Note: the PDK is modified. The flow below ran on IHP SG13G2 with a modified .lib file, in which the cells' delays, pin capacitances and power were randomly rescaled. The results are therefore not those of the original IHP SG13G2. The other PDK files (.lef, .gds, wire RC) are unchanged.

`config.mk`:
```
export PLATFORM = ihp-sg13g2
export DESIGN_NAME = hazard_control_unit
export DESIGN_NICKNAME = d
export VERILOG_FILES = /design/src/rtl/hazard_control_unit.sv
export SDC_FILE = /design/constraint.sdc
export NUM_CORES = 1
export LEC_CHECK = 0
export ABC_CLOCK_PERIOD_IN_PS = 3200
export BUFFER_PORTS_ARGS = -buffer_cell sg13g2_buf_2
export CAP_MARGIN = 20
export CELL_PAD_IN_SITES_DETAIL_PLACEMENT = 0
export CELL_PAD_IN_SITES_GLOBAL_PLACEMENT = 2
export CORE_MARGIN = 22
export CORE_UTILIZATION = 39
export CTS_BUF_LIST = sg13g2_buf_2
export DETAILED_ROUTE_END_ITERATION = 6
export LIB_FILES = /design/modified/sg13g2_stdcell_typ_1p20V_25C.lib
export PLACE_DENSITY = 0.93
export SKIP_CTS_REPAIR_TIMING = 1
export SYNTH_ARGS = -nofsm -noshare
export SYNTH_HDL_FRONTEND = slang
export SYNTH_SLANG_ARGS = --single-unit
export TNS_END_PERCENT = 30
```
`constraint.sdc`:
```
create_clock -name clk -period 3.2 [get_ports clk]
set_clock_uncertainty 0.15 [all_clocks]
set_input_delay 0.32 -clock clk [delete_from_list [all_inputs] [get_ports clk]]
set_output_delay 0.32 -clock clk [all_outputs]
set_load 0.03 [all_outputs]
```
`src/rtl/hazard_control_unit.sv`:
```
// Hazard and stall sequencer for the 5-stage RV32 pipeline.
// Drives stage enables, flush/bubble, PC redirect, and stall/flush counters.
module hazard_control_unit #(
   parameter int CNT_W = 32
) (
   input  logic             clk,
   input  logic             rst_n,
   input  logic [4:0]       IFID_RS1,
   input  logic [4:0]       IFID_RS2,
   input  logic             IFID_UseRS2,
   input  logic             IFID_IsBranch,
   input  logic [4:0]       IDEX_RD,
   input  logic             IDEX_RegWrite,
   input  logic             IDEX_MemRead,
   input  logic [4:0]       EXMEM_RD,
   input  logic             EXMEM_MemRead,
   input  logic             branch_taken,
   input  logic             icache_stall,
   input  logic             dcache_stall,
   output logic             PC_write,
   output logic             PC_redirect,
   output logic             IFID_write,
   output logic             IFID_flush,
   output logic             IDEX_bubble,
   output logic             EXMEM_write,
   output logic             MEMWB_write,
   output logic [CNT_W-1:0] stall_cycles,
   output logic [CNT_W-1:0] flush_count
);

   typedef enum logic [1:0] {
      RUN    = 2'd0,
      FREEZE = 2'd1,
      ISTALL = 2'd2
   } state_e;

   state_e           state_q, state_d;
   logic             disc_pend_q, disc_pend_d;
   logic             disc_new_q, disc_new_d;
   logic [CNT_W-1:0] stall_q, stall_d;
   logic [CNT_W-1:0] flush_q, flush_d;

   logic idex_nz, exmem_nz;
   logic idex_m1, idex_m2, exmem_m1, exmem_m2;
   logic lu_haz, br_haz;
   logic stall_inc, flush_inc;

   // x0 is never a real producer, so a zero rd can never match
   assign idex_nz  = (IDEX_RD != 5'd0);
   assign exmem_nz = (EXMEM_RD != 5'd0);
   assign idex_m1  = idex_nz & (IDEX_RD == IFID_RS1);
   assign idex_m2  = idex_nz & (IDEX_RD == IFID_RS2);
   assign exmem_m1 = exmem_nz & (EXMEM_RD == IFID_RS1);
   assign exmem_m2 = exmem_nz & (EXMEM_RD == IFID_RS2);

   assign lu_haz = IDEX_MemRead & (idex_m1 | (IFID_UseRS2 & idex_m2));
   assign br_haz = IFID_IsBranch &
                   ((IDEX_RegWrite & (idex_m1 | idex_m2)) |
                    (EXMEM_MemRead & (exmem_m1 | exmem_m2)));

   always_comb begin
      PC_write    = 1'b1;
      PC_redirect = 1'b0;
      IFID_write  = 1'b1;
      IFID_flush  = 1'b0;
      IDEX_bubble = 1'b0;
      EXMEM_write = 1'b1;
      MEMWB_write = 1'b1;
      disc_pend_d = disc_pend_q;
      stall_inc   = 1'b0;
      flush_inc   = 1'b0;

      if (dcache_stall) begin
         PC_write    = 1'b0;
         IFID_write  = 1'b0;
         EXMEM_write = 1'b0;
         MEMWB_write = 1'b0;
         stall_inc   = 1'b1;
      end else if (lu_haz | br_haz) begin
         PC_write    = 1'b0;
         IFID_write  = 1'b0;
         IDEX_bubble = 1'b1;
         stall_inc   = 1'b1;
      end else if (branch_taken) begin
         PC_redirect = 1'b1;
         IFID_flush  = 1'b1;
         flush_inc   = 1'b1;
         disc_pend_d = disc_pend_q | icache_stall;
      end else if (icache_stall) begin
         PC_write    = 1'b0;
         IFID_write  = 1'b0;
         IDEX_bubble = 1'b1;
         stall_inc   = 1'b1;
      end else if (disc_pend_q) begin
         // the wrong-path word arrives now; drop it and hold PC
         PC_write    = 1'b0;
         IFID_flush  = 1'b1;
         disc_pend_d = 1'b0;
      end

      if (!rst_n) begin
         PC_write    = 1'b0;
         PC_redirect = 1'b0;
         IFID_write  = 1'b0;
         IFID_flush  = 1'b1;
         IDEX_bubble = 1'b1;
         EXMEM_write = 1'b0;
         MEMWB_write = 1'b0;
      end
   end

   always_comb begin
      state_d = RUN;
      if (dcache_stall) begin
         state_d = FREEZE;
      end else if (icache_stall) begin
         state_d = ISTALL;
      end
      disc_new_d = disc_pend_d & ~disc_pend_q;
      stall_d    = stall_q + CNT_W'(stall_inc);
      flush_d    = flush_q + CNT_W'(flush_inc);
   end

   always_ff @(posedge clk) begin
      if (!rst_n) begin
         state_q     <= RUN;
         disc_pend_q <= 1'b0;
         disc_new_q  <= 1'b0;
         stall_q     <= '0;
         flush_q     <= '0;
      end else begin
         state_q     <= state_d;
         disc_pend_q <= disc_pend_d;
         disc_new_q  <= disc_new_d;
         stall_q     <= stall_d;
         flush_q     <= flush_d;
      end
   end

   // a stale fetch can only be recorded while the I-cache is stalling
   always_ff @(posedge clk) begin
      if (rst_n && disc_new_q) begin
         assert (state_q == ISTALL);
      end
   end

   assign stall_cycles = stall_q;
   assign flush_count  = flush_q;

endmodule

```
`ihp-sg13g2_excerpts/config.mk`:
```
# Some lines of ihp-sg13g2/config.mk
# A value set with ?= is a default, which the design's own settings replace.
export DONT_USE_CELLS += \
sg13g2_lgcp_1 \
sg13g2_sighold \
sg13g2_slgcp_1 \
sg13g2_dfrbp_2
export CORE_MARGIN ?= 17.5
export PLACE_DENSITY ?= 0.65
export MIN_ROUTING_LAYER    ?= Metal2
export MAX_ROUTING_LAYER    ?= Metal5
```
`ihp-sg13g2_excerpts/tech.lef`:
```
# Some lines of ihp-sg13g2/lef/sg13g2_tech.lef
LAYER Metal2
  TYPE ROUTING ;
  DIRECTION VERTICAL ;
  PITCH 0.48 ;
  WIDTH 0.20 ;
END Metal2
LAYER Metal3
  TYPE ROUTING ;
  DIRECTION HORIZONTAL ;
  PITCH 0.42 ;
  WIDTH 0.20 ;
END Metal3
LAYER Metal4
  TYPE ROUTING ;
  DIRECTION VERTICAL ;
  PITCH 0.48 ;
  WIDTH 0.20 ;
END Metal4
LAYER Metal5
  TYPE ROUTING ;
  DIRECTION HORIZONTAL ;
  PITCH 0.42 ;
  WIDTH 0.20 ;
END Metal5
# Some lines of ihp-sg13g2/lef/sg13g2_stdcell.lef
SITE CoreSite
  CLASS CORE ;
  SIZE 0.48 BY 3.78 ;
END CoreSite
```
`ihp-sg13g2_excerpts/setRC.tcl`:
```
# Some lines of ihp-sg13g2/setRC.tcl
# Resistance in kohm and capacitance in pF, per um of wire. Final timing uses extracted values instead.
set_layer_rc -layer Metal2 -resistance 2.53519E-03 -capacitance 1.69121E-04
set_layer_rc -layer Metal3 -resistance 1.54329E-03 -capacitance 1.82832E-04
set_layer_rc -layer Metal4 -resistance 6.31424E-04 -capacitance 1.66454E-04
set_layer_rc -layer Metal5 -resistance 6.84051E-04 -capacitance 8.57431E-05
set_wire_rc -signal -resistance 2.07259E-03 -capacitance 1.73072E-04
set_wire_rc -clock -resistance 2.48603E-03 -capacitance 1.44812E-04
```
`ihp-sg13g2_excerpts/modified/cells.lib`:
```
/* modified .lib (not the original values) */
/* An excerpt, not the whole library; the values are the modified ones that the flow read. Cells:
   for some kinds of gate, the type with the most total area after synthesis. It also covers part of
   the worst setup path after synthesis. Some of that path's arcs have their delay table, with only
   the index points near the path's slews and loads. Where several tables fit an arc's edges, the
   slowest sets its delay; tables that set no delay on this path are left out. The other tables are
   samples, cut to their first index points. Other cells, attributes and tables are omitted. */
/* /design/modified/sg13g2_stdcell_typ_1p20V_25C.lib (modified) */
library (sg13g2_stdcell_typ_1p20V_25C) {
  delay_model : table_lookup;
  capacitive_load_unit (1,pf);
  leakage_power_unit : "1pW";
  time_unit : "1ns";
  voltage_unit : "1V";
  nom_voltage : 1.2;
  power_lut_template (POWER_7x7ds1) {
    variable_1 : input_transition_time;
    variable_2 : total_output_net_capacitance;
  }
  lu_table_template (TIMING_DELAY_7x7ds1) {
    variable_1 : input_net_transition;
    variable_2 : total_output_net_capacitance;
  }
  power_lut_template (passive_POWER_7x1ds1) {
    variable_1 : input_transition_time;
  }
  cell (sg13g2_a21oi_1) {
    area : 9.072;
    cell_leakage_power : 107.608;
    pin (Y) {
      direction : "output";
      function : "!((A1*A2)+B1)";
    }
    pin (A1) {
      direction : "input";
      capacitance : 0.00331531;
    }
    pin (A2) {
      direction : "input";
      capacitance : 0.00335444;
    }
    pin (B1) {
      direction : "input";
      capacitance : 0.00316612;
    }
  }
  cell (sg13g2_a22oi_1) {
    area : 10.8486;
    pin (Y) {
      direction : "output";
      function : "!((A1*A2)+(B1*B2))";
      timing () {
        related_pin : "B1";
        timing_sense : negative_unate;
        timing_type : combinational;
        when : "(A1 * !A2)";
        cell_rise (TIMING_DELAY_7x7ds1) {
          index_1 ("0.0186, 0.0966");
          index_2 ("0.001, 0.0234");
          values ( \
            "0.0610031, 0.202535", \
            "0.0937252, 0.240993" \
          );
        }
      }
    }
    pin (A1) {
      direction : "input";
      capacitance : 0.00341397;
    }
    pin (A2) {
      direction : "input";
      capacitance : 0.00340526;
    }
    pin (B1) {
      direction : "input";
      capacitance : 0.00334166;
    }
    pin (B2) {
      direction : "input";
      capacitance : 0.00331693;
    }
  }
  cell (sg13g2_and2_1) {
    area : 9.072;
    cell_leakage_power : 104.584;
    pin (X) {
      direction : "output";
      function : "(A*B)";
    }
    pin (A) {
      direction : "input";
      capacitance : 0.00340703;
    }
    pin (B) {
      direction : "input";
      capacitance : 0.0033984;
    }
  }
  cell (sg13g2_and3_1) {
    area : 12.7008;
    pin (X) {
      direction : "output";
      function : "(A*B*C)";
      timing () {
        related_pin : "C";
        timing_sense : positive_unate;
        timing_type : combinational;
        cell_rise (TIMING_DELAY_7x7ds1) {
          index_1 ("0.0966, 0.174");
          index_2 ("0.0234, 0.039");
          values ( \
            "0.222572, 0.26966", \
            "0.246365, 0.293724" \
          );
        }
      }
    }
    pin (A) {
      direction : "input";
      capacitance : 0.00339786;
    }
    pin (B) {
      direction : "input";
      capacitance : 0.00336931;
    }
    pin (C) {
      direction : "input";
      capacitance : 0.00338012;
    }
  }
  cell (sg13g2_buf_1) {
    area : 7.2576;
    cell_leakage_power : 71.7061;
    pin (X) {
      direction : "output";
      function : "A";
      timing () {
        related_pin : "A";
        timing_sense : positive_unate;
        timing_type : combinational;
        cell_rise (TIMING_DELAY_7x7ds1) {
          index_1 ("0.0186, 0.0966, 0.174");
          index_2 ("0.039, 0.0648, 0.108");
          values ( \
            "0.135057, 0.196196, 0.298324", \
            "0.163944, 0.224986, 0.32727", \
            "0.182192, 0.243337, 0.345484" \
          );
        }
      }
    }
    pin (A) {
      direction : "input";
      capacitance : 0.00296504;
    }
  }
  cell (sg13g2_dfrbpq_1) {
    area : 48.9888;
    cell_leakage_power : 250.153;
    pin (Q) {
      direction : "output";
      function : "IQ";
      timing () {
        related_pin : "CLK";
        timing_sense : non_unate;
        timing_type : rising_edge;
        cell_rise (TIMING_DELAY_7x7ds1) {
          index_1 ("0.0186, 0.0966");
          index_2 ("0.001, 0.0234, 0.039");
          values ( \
            "0.106292, 0.150658, 0.180113", \
            "0.13184, 0.176597, 0.206131" \
          );
        }
      }
    }
    pin (CLK) {
      direction : "input";
      capacitance : 0.00362828;
      internal_power () {
        rise_power (passive_POWER_7x1ds1) {
          index_1 ("0.0186, 0.0966");
          values ( \
            "0.00905838, 0.00874161" \
          );
        }
      }
    }
    pin (D) {
      direction : "input";
      capacitance : 0.0018597;
    }
    pin (RESET_B) {
      direction : "input";
      capacitance : 0.00666352;
    }
    ff (IQ,IQN) {
      clear : "RESET_B'";
      clocked_on : "CLK";
      next_state : "D";
    }
  }
  cell (sg13g2_inv_1) {
    area : 5.4432;
    cell_leakage_power : 43.4722;
    pin (Y) {
      direction : "output";
      function : "!(A)";
      timing () {
        related_pin : "A";
        timing_sense : negative_unate;
        timing_type : combinational;
        cell_rise (TIMING_DELAY_7x7ds1) {
          index_1 ("0.0186, 0.0966");
          index_2 ("0.001, 0.0234, 0.039");
          values ( \
            "0.0178913, 0.0738603, 0.111479", \
            "0.0346551, 0.11082, 0.149938" \
          );
        }
      }
    }
    pin (A) {
      direction : "input";
      capacitance : 0.00318287;
    }
  }
  cell (sg13g2_mux2_1) {
    area : 18.144;
    cell_leakage_power : 115.779;
    pin (X) {
      direction : "output";
      function : "(!S*A0)+(S*A1)";
      timing () {
        related_pin : "A0";
        timing_sense : positive_unate;
        timing_type : combinational;
        cell_rise (TIMING_DELAY_7x7ds1) {
          index_1 ("0.0186, 0.0966, 0.174");
          index_2 ("0.001, 0.0234");
          values ( \
            "0.0482127, 0.0913093", \
            "0.0698852, 0.113185", \
            "0.0846331, 0.128478" \
          );
        }
      }
    }
    pin (A0) {
      direction : "input";
      capacitance : 0.00414302;
    }
    pin (A1) {
      direction : "input";
      capacitance : 0.00429807;
    }
    pin (S) {
      direction : "input";
      capacitance : 0.00752496;
    }
  }
  cell (sg13g2_nand3_1) {
    area : 9.072;
    cell_leakage_power : 47.9516;
    pin (Y) {
      direction : "output";
      function : "!(A*B*C)";
      timing () {
        related_pin : "A";
        timing_sense : negative_unate;
        timing_type : combinational;
        cell_rise (TIMING_DELAY_7x7ds1) {
          index_1 ("0.0186, 0.0966, 0.174");
          index_2 ("0.001, 0.0234");
          values ( \
            "0.0174206, 0.0607833", \
            "0.0335201, 0.0900102", \
            "0.0415089, 0.113236" \
          );
        }
      }
    }
    pin (A) {
      direction : "input";
      capacitance : 0.00397408;
    }
    pin (B) {
      direction : "input";
      capacitance : 0.0041531;
    }
    pin (C) {
      direction : "input";
      capacitance : 0.00411125;
    }
  }
  cell (sg13g2_nor2_1) {
    area : 7.2576;
    cell_leakage_power : 55.5587;
    pin (Y) {
      direction : "output";
      function : "!(A+B)";
    }
    pin (A) {
      direction : "input";
      capacitance : 0.00395288;
    }
    pin (B) {
      direction : "input";
      capacitance : 0.00379478;
    }
  }
  cell (sg13g2_nor3_1) {
    area : 9.072;
    pin (Y) {
      direction : "output";
      function : "!(A+B+C)";
      timing () {
        related_pin : "B";
        timing_sense : negative_unate;
        timing_type : combinational;
        cell_fall (TIMING_DELAY_7x7ds1) {
          index_1 ("0.0186, 0.0966");
          index_2 ("0.001, 0.0234");
          values ( \
            "0.0218882, 0.0614486", \
            "0.0444242, 0.098732" \
          );
        }
      }
    }
    pin (A) {
      direction : "input";
      capacitance : 0.00391427;
    }
    pin (B) {
      direction : "input";
      capacitance : 0.00392894;
    }
    pin (C) {
      direction : "input";
      capacitance : 0.00376839;
    }
  }
  cell (sg13g2_o21ai_1) {
    area : 9.072;
    cell_leakage_power : 108.91;
    pin (Y) {
      direction : "output";
      function : "!((A1+A2)*B1)";
      timing () {
        related_pin : "A1";
        timing_sense : negative_unate;
        timing_type : combinational;
        cell_rise (TIMING_DELAY_7x7ds1) {
          index_1 ("0.0186, 0.0966");
          index_2 ("0.001, 0.0234");
          values ( \
            "0.0487943, 0.163248", \
            "0.0696043, 0.186903" \
          );
        }
      }
      internal_power () {
        related_pin : "B1";
        rise_power (POWER_7x7ds1) {
          index_1 ("0.0186, 0.0966");
          index_2 ("0.001, 0.0234, 0.039");
          values ( \
            "0.00150174, 0.00195714, 0.00195038", \
            "0.00136574, 0.00174785, 0.0017824" \
          );
        }
      }
    }
    pin (A1) {
      direction : "input";
      capacitance : 0.00431558;
    }
    pin (A2) {
      direction : "input";
      capacitance : 0.00427597;
    }
    pin (B1) {
      direction : "input";
      capacitance : 0.00410833;
    }
  }
  cell (sg13g2_or3_1) {
    area : 12.7008;
    cell_leakage_power : 52.4269;
    pin (X) {
      direction : "output";
      function : "(A+B+C)";
      timing () {
        related_pin : "A";
        timing_sense : positive_unate;
        timing_type : combinational;
        cell_rise (TIMING_DELAY_7x7ds1) {
          index_1 ("0.0186, 0.0966, 0.174");
          index_2 ("0.001, 0.0234, 0.039");
          values ( \
            "0.0432528, 0.088572, 0.117858", \
            "0.0706461, 0.11623, 0.145488", \
            "0.0892701, 0.135585, 0.164819" \
          );
        }
      }
      internal_power () {
        related_pin : "C";
        rise_power (POWER_7x7ds1) {
          index_1 ("0.0186, 0.0966, 0.174");
          index_2 ("0.001, 0.0234");
          values ( \
            "0.0036557, 0.00394824", \
            "0.00347633, 0.00369432", \
            "0.00343178, 0.00357587" \
          );
        }
      }
    }
    pin (A) {
      direction : "input";
      capacitance : 0.00313902;
    }
    pin (B) {
      direction : "input";
      capacitance : 0.00305843;
    }
    pin (C) {
      direction : "input";
      capacitance : 0.00290773;
    }
  }
  cell (sg13g2_tiehi) {
    area : 7.2576;
    cell_leakage_power : 45.2916;
    pin (L_HI) {
      direction : "output";
      function : "1";
    }
  }
  cell (sg13g2_xor2_1) {
    area : 14.5152;
    cell_leakage_power : 90.5603;
    pin (X) {
      direction : "output";
      function : "(A^B)";
      timing () {
        related_pin : "B";
        timing_sense : positive_unate;
        timing_type : combinational;
        when : "!A";
        cell_rise (TIMING_DELAY_7x7ds1) {
          index_1 ("0.0186, 0.0966");
          index_2 ("0.001, 0.0234");
          values ( \
            "0.076356, 0.207414", \
            "0.1083, 0.241573" \
          );
        }
      }
    }
    pin (A) {
      direction : "input";
      capacitance : 0.00706668;
    }
    pin (B) {
      direction : "input";
      capacitance : 0.0063168;
    }
  }
}
```
(results with the modified .lib)
## Word level (Yosys, flattened, before mapping)

Index checks and enable logic that the tools add are counted.

- Add/sub/neg operators: 2
- Eq/ne operators: 5
- Reduce and logical (&&, ||, !) cells: 3
- Bitwise operators: 17
- Mux-type cells: 31

Operator list:

| kind | number |
|---|---|
| $add 32x1->32 | 2 |
| $mux 1 | 31 |
| $eq 5x5->1 | 4 |
| $reduce_bool 5->1 | 2 |
| $and 1x1->1 | 9 |
| $or 1x1->1 | 6 |
| $reduce_and 3->1 | 1 |
| $ne 2x2->1 const B | 1 |
| $not 1->1 | 2 |

- Input port bits: 30
- Output and inout bits: 71
- Logic and storage cells: 61
- Register bits: 65

## Longest topological paths before layout

- Depth in word-level cells: 10
- Depth in mapped cells: 10
- Depth with buffers taken out: 7

## Worst setup path after synthesis

OpenSTA, ideal clock, no wires.

- Path kind: input to output
- Start point: input port IFID_RS2[4]
- End point: output port PC_redirect
- Path slack: 1,484 ps
- Path buffers: 1
- Data required time: 2,730 ps
- Cell stages on the path: 7
- Arrival time: 1,246 ps
- Cells stage by stage: xor2_1 -> nor3_1 -> a22oi_1 -> nor2_2 -> nor4_1 -> buf_1 -> and3_1

- Word-level cells in the longest chain between the ends: 10
- Elaborated cells between the ends (all ways): 17
- Classes of those cells: eq/ne: 2; mux: 3; bitwise: 12

Ends and longest elaborated chain:

| item | RTL line | RTL |
|---|---|---|
| start, declared | 9 | `input logic [4:0] IFID_RS2,` |
| $eq 5x5->1, on equally long branches | 52, 54 |  |
| $and 1x1->1, on equally long branches | 52, 54 |  |
| $or 1x1->1, on equally long branches | 58, 59 |  |
| $and 1x1->1, on equally long branches | 58, 59 |  |
| $or 1x1->1 | 58 | `((IDEX_RegWrite & (idex_m1 \| idex_m2)) \|` |
| $and 1x1->1 | 57 | `assign br_haz = IFID_IsBranch &` |
| $or 1x1->1 * | 79 | `end else if (lu_haz \| br_haz) begin` |
| $mux 1 * | 79 |  |
| $mux 1 * | 73 | `if (dcache_stall) begin` |
| $mux 1 * | 101 | `if (!rst_n) begin` |
| end, declared | 21 | `output logic PC_redirect,` |

Every way passes the cells marked *; elsewhere a longest branch is shown, timed or not.

## Final worst setup path

- Start point: input port EXMEM_RD[0]
- End point: output port IFID_flush

- Word-level cells in the longest chain between the ends: 10
- Elaborated cells between the ends (all ways): 13
- Classes of those cells: eq/ne: 2; mux: 3; bitwise: 7; reduce/logical: 1

Ends and longest elaborated chain:

| item | RTL line | RTL |
|---|---|---|
| start, declared | 15 | `input logic [4:0] EXMEM_RD,` |
| $eq 5x5->1 (tied with other cells) | 53 | `assign exmem_m1 = exmem_nz & (EXMEM_RD == IFID_RS1);` |
| $and 1x1->1, on equally long branches | 53, 54 |  |
| $or 1x1->1 * | 59 | `(EXMEM_MemRead & (exmem_m1 \| exmem_m2)));` |
| $and 1x1->1 * | 59 |  |
| $or 1x1->1 * | 58 |  |
| $and 1x1->1 * | 57 |  |
| $or 1x1->1 * | 79 |  |
| $mux 1 * | 79 |  |
| $mux 1 * | 73 |  |
| $mux 1 * | 101 |  |
| end, declared | 23 | `output logic IFID_flush,` |

Marked as above.

## Cells and area after synthesis, for the excerpt's cell types

Instances and area:

| cell type | number | total area (sq um) |
|---|---|---|
| dfrbpq_1 | 65 | 3,184.3 |
| or3_1 | 31 | 393.7 |
| o21ai_1 | 38 | 344.7 |
| a21oi_1 | 37 | 335.7 |
| mux2_1 | 16 | 290.3 |
| nor2_1 | 37 | 268.5 |
| xor2_1 | 17 | 246.8 |
| nand3_1 | 27 | 244.9 |
| and2_1 | 26 | 235.9 |
| buf_1 | 29 | 210.5 |
| inv_1 | 14 | 76.2 |
| nor3_1 | 7 | 63.5 |
| and3_1 | 3 | 38.1 |
| a22oi_1 | 2 | 21.7 |
| tiehi | 1 | 7.3 |
| types not in the excerpt (19) | 101 | 1,181.2 |
| total | 451 | 7,143.2 |

## Slew, load and delay along the worst setup path after synthesis

OpenSTA, ideal clock, no wires.

- Path kind: input to output
- Input arrival: 0.3200 ns

Arcs:

| cell type | arc | edge in and out | input transition (ns) | fanout | load capacitance (pF) | cell delay (ns) |
|---|---|---|---|---|---|---|
| xor2_1 | B -> X | rise -> rise | 0.0000 | 2 | 0.0078 | 0.1086 |
| nor3_1 | B -> Y | rise -> fall | 0.0942 | 1 | 0.0032 | 0.0490 |
| a22oi_1 | B1 -> Y | fall -> rise | 0.0298 | 2 | 0.0119 | 0.1351 |
| nor2_2 | A -> Y | rise -> fall | 0.1487 | 4 | 0.0183 | 0.0791 |
| nor4_1 | D -> Y | fall -> rise | 0.0526 | 2 | 0.0061 | 0.1151 |
| buf_1 | A -> X | rise -> rise | 0.1331 | 10 | 0.0419 | 0.1794 |
| and3_1 | C -> X | rise -> rise | 0.1518 | 1 | 0.0300 | 0.2595 |

- Arrival time: 1.2457 ns
- Data required time: 2.7300 ns
- Path slack: 1.4843 ns

(results with the modified .lib)
==> impl_metrics.toml <==
[status]
run_status = "finished, violations left"
failed_checks = "fanout limit"

[setup_path]
worst-endpoint-arrival_ns = 1.63
type_of_element_launching_the_critical_path = "input pin"
critical_path_required_ns = 2.73
slowest_stage_cell_crit_path = "a221oi_1"
critPathMaxFanout = 6
timing_worst_setup_path_type = "input pin to primary output"
worst_path_most_repeated_cell = "buf_2"
worst_path_largest_cell_delay_ns = 0.50
worstPathCellList = "buf_2, xor2_1, nor3_1, nand3_1, a221oi_1, nor4_1, a21o_1, buf_2"
setup.worst_path.end_class = "primary output"

[die]
core_area_um2 = 17800
num_tapcells = 0
floorplan.die.width_um = 179
overall_die_height_um = 179
io_pins = 101
floorplan.initialDensity_pct = 40.0
die_area_um2 = 32200
placement_rows = 35

[routing]
drt-initial-drc-count = 150
metal4WireLength_um = 239
avgRoutedWirePerCell_um = 23.5
detail_route.wirelength.metal2_mm = 8.03
drt-vias-per-instance = 5.57
finalWirelength_mm = 15.2
drt_drc_violations_left = 0
drtPass1Iterations = 4
drt.antenna.violating_nets = 0
count_of_vias_placed_by_the_detailed_router = 3598
metal3_wirelength_mm = 6.91

[sta]
max_freq_mhz = 476
max-slew-margin-rel_pct = 77.4
rsz0062_at_grt = "no"
drv_fanout = 1
timing.final.hold_violations = 0
finalSetupViolCount = 0
timing.final.crit_share_pct = 65.7
layout_min_cycle_time_ns = 2.10
timing_max_transition_violations_final = 0
setup_total_negative_slack_ns = 0
worst_slew_pin_slew_ns = 0.567

[global_routing]
grt_antenna_before_repair = 0
globalRoute.totalOverflow = 0
grt_first_pass_wirelength_mm = 23.8
grt_start_max_net_pins = 17
grt_pass1_vias = 3734
track_usage_pct = 6.58

[clock_network]
ctsHtreeMaxLevel = 4
clk-insertion-delay-late_ns = 0.30
clk_pin_slew_worst_paths_ns = 0.06
cts_made_buffers = 17
clockRootBuffer = "buf_2"
cts_tree = "built"
clockBufferDepth = 2
tritoncts_num_sinks = 65

[power_and_ir_drop]
p_per_area_nw_per_um2 = 166
power.ir.vdd_worst_uv = 1970
cellLeakagePower_uw = 0.447

[finish]
nets = 663
area.growth.synth_to_final_pct = 22.9
drive_above_1_share_pct = 22.4
n_fill_cell = 1097
final_cell_count_no_fill = 646
insertedDiodeCount = 0

[synth]
post_synth_main_area_contributors = "dfrbpq_1 45%, or3_1 5.5%, o21ai_1 4.8%"
synth_cells = 451
syn_avg_cell_area_um2 = 15.8
ys_warn_count = 1
synth_commonest_cells = "65 x dfrbpq_1, 38 x o21ai_1, 37 x a21oi_1, 37 x nor2_1, 31 x or3_1"
synth_ff_type = "dfrbpq_1"
synth.ff_latch_count = 65
ys_seq_area_share_pct = 44.6
yosysTopAreaCell = "dfrbpq_1"
syn_area_um2 = 7140
fraction_of_synthesized_cell_area_taken_by_the_top_area_cell_type_pct = 44.6
yosysMostFrequentCell = "dfrbpq_1"
synthDistinctLibCells = 34

[place]
place.gp.congestion = 0.597
hpwl_mm = 12.2
numPlacedInstances = 614
place.port_buffers = 100

[job]
max_cap_violations = 0

[hold_path]
hp-class = "input pin to flop"
registers in the layout, indices dropped and copies added (netlist names):
| name | count |
|---|---|
| disc_pend_q | 1 |
| flush_count | 32 |
| stall_cycles | 32 |
metal layers:
layer   global-route usage (%)  share of wire, %  vias up
Metal5                       0            0.0066        -
Metal4                       0               1.6        2
Metal3                    10.7                46       44
Metal2                    16.2                53     1598
Metal1                       -                 -     1954
cell families after synthesis:
kind of cell | Yosys count | synth area share (%)
flops | 65 | 44.6
mux | 16 | 4.06
compound gates | 87 | 11.7
other cells | 1 | 0.102
simple gates | 206 | 28.8
buf+inv | 45 | 4.47
xor+xnor | 31 | 6.30
area by class of cell:
class	instances	area (µm²)	share of cell area, %
tie cells	65	472	5.37
multi-input cells	340	3630	41.4
repair buffers	130	1120	12.8
flip-flops and latches	65	3180	36.3
inverters	14	76.2	0.868
clock buffers	32	290	3.31
final timing paths:
path / startpoint / end / slack, ns / cells after the start
max: EXMEM_RD[0] / IFID_flush / 1.10 / 8
min: icache_stall / disc_pend_q / 0.08 / 3
max reg2reg: stall_cycles[3] / stall_cycles[25] / 1.38 / 8
min reg2reg: disc_pend_q / disc_pend_q / 0.10 / 2
power by group:
group	switching [µW]	internal (µW)
clock network	237	192
registers	5.16	901
logic	85.5	36.5
total	328	1130
metrics by stage:
stage                     worst slack [ns]  total power [µW]  util [%]  hold WS (ns)  cell area (µm²)
after CTS                             1.11              1470      49.2        0.0675             8780
after global placement               0.978              1040      47.6        0.0834             8490
after detailed placement             0.907              1040      47.6        0.0932             8490
after global routing                 0.954              1520      49.2        0.0555             8780
final                                 1.10              1460      49.2        0.0793             8780
after floorplan                       1.48               997         -        0.0677             7610
layout by cell type, fill, tap and decap left out:
cell type  instances
a21o_1             6
a21oi_1           37
a21oi_2            3
a221oi_1           1
a22oi_1            2
and2_1            26
and3_1             3
and3_2             3
and4_1             7
and4_2             2
buf_1             30
buf_2            132
dfrbpq_1          65
inv_1             14
mux2_1            16
nand2_1           24
nand2b_1           1
nand3_1           27
nand3b_1           3
nand4_1           15
nor2_1            37
nor2_2             1
nor3_1             7
nor3_2             1
nor4_1            11
nor4_2             3
o21ai_1           38
or2_1              3
or3_1             31
or4_1              1
tiehi             65
xnor2_1           14
xor2_1            17
worst max-delay path: cells and delay by family:
family | cells | cell delay (ns)
AOI/OAI and AO/OA | 2 | 0.66
buffers and inverters | 2 | 0.17
and+or+nand+nor | 3 | 0.38
xor gates and xnor gates | 1 | 0.11
(Power assumes the default switching activity.)
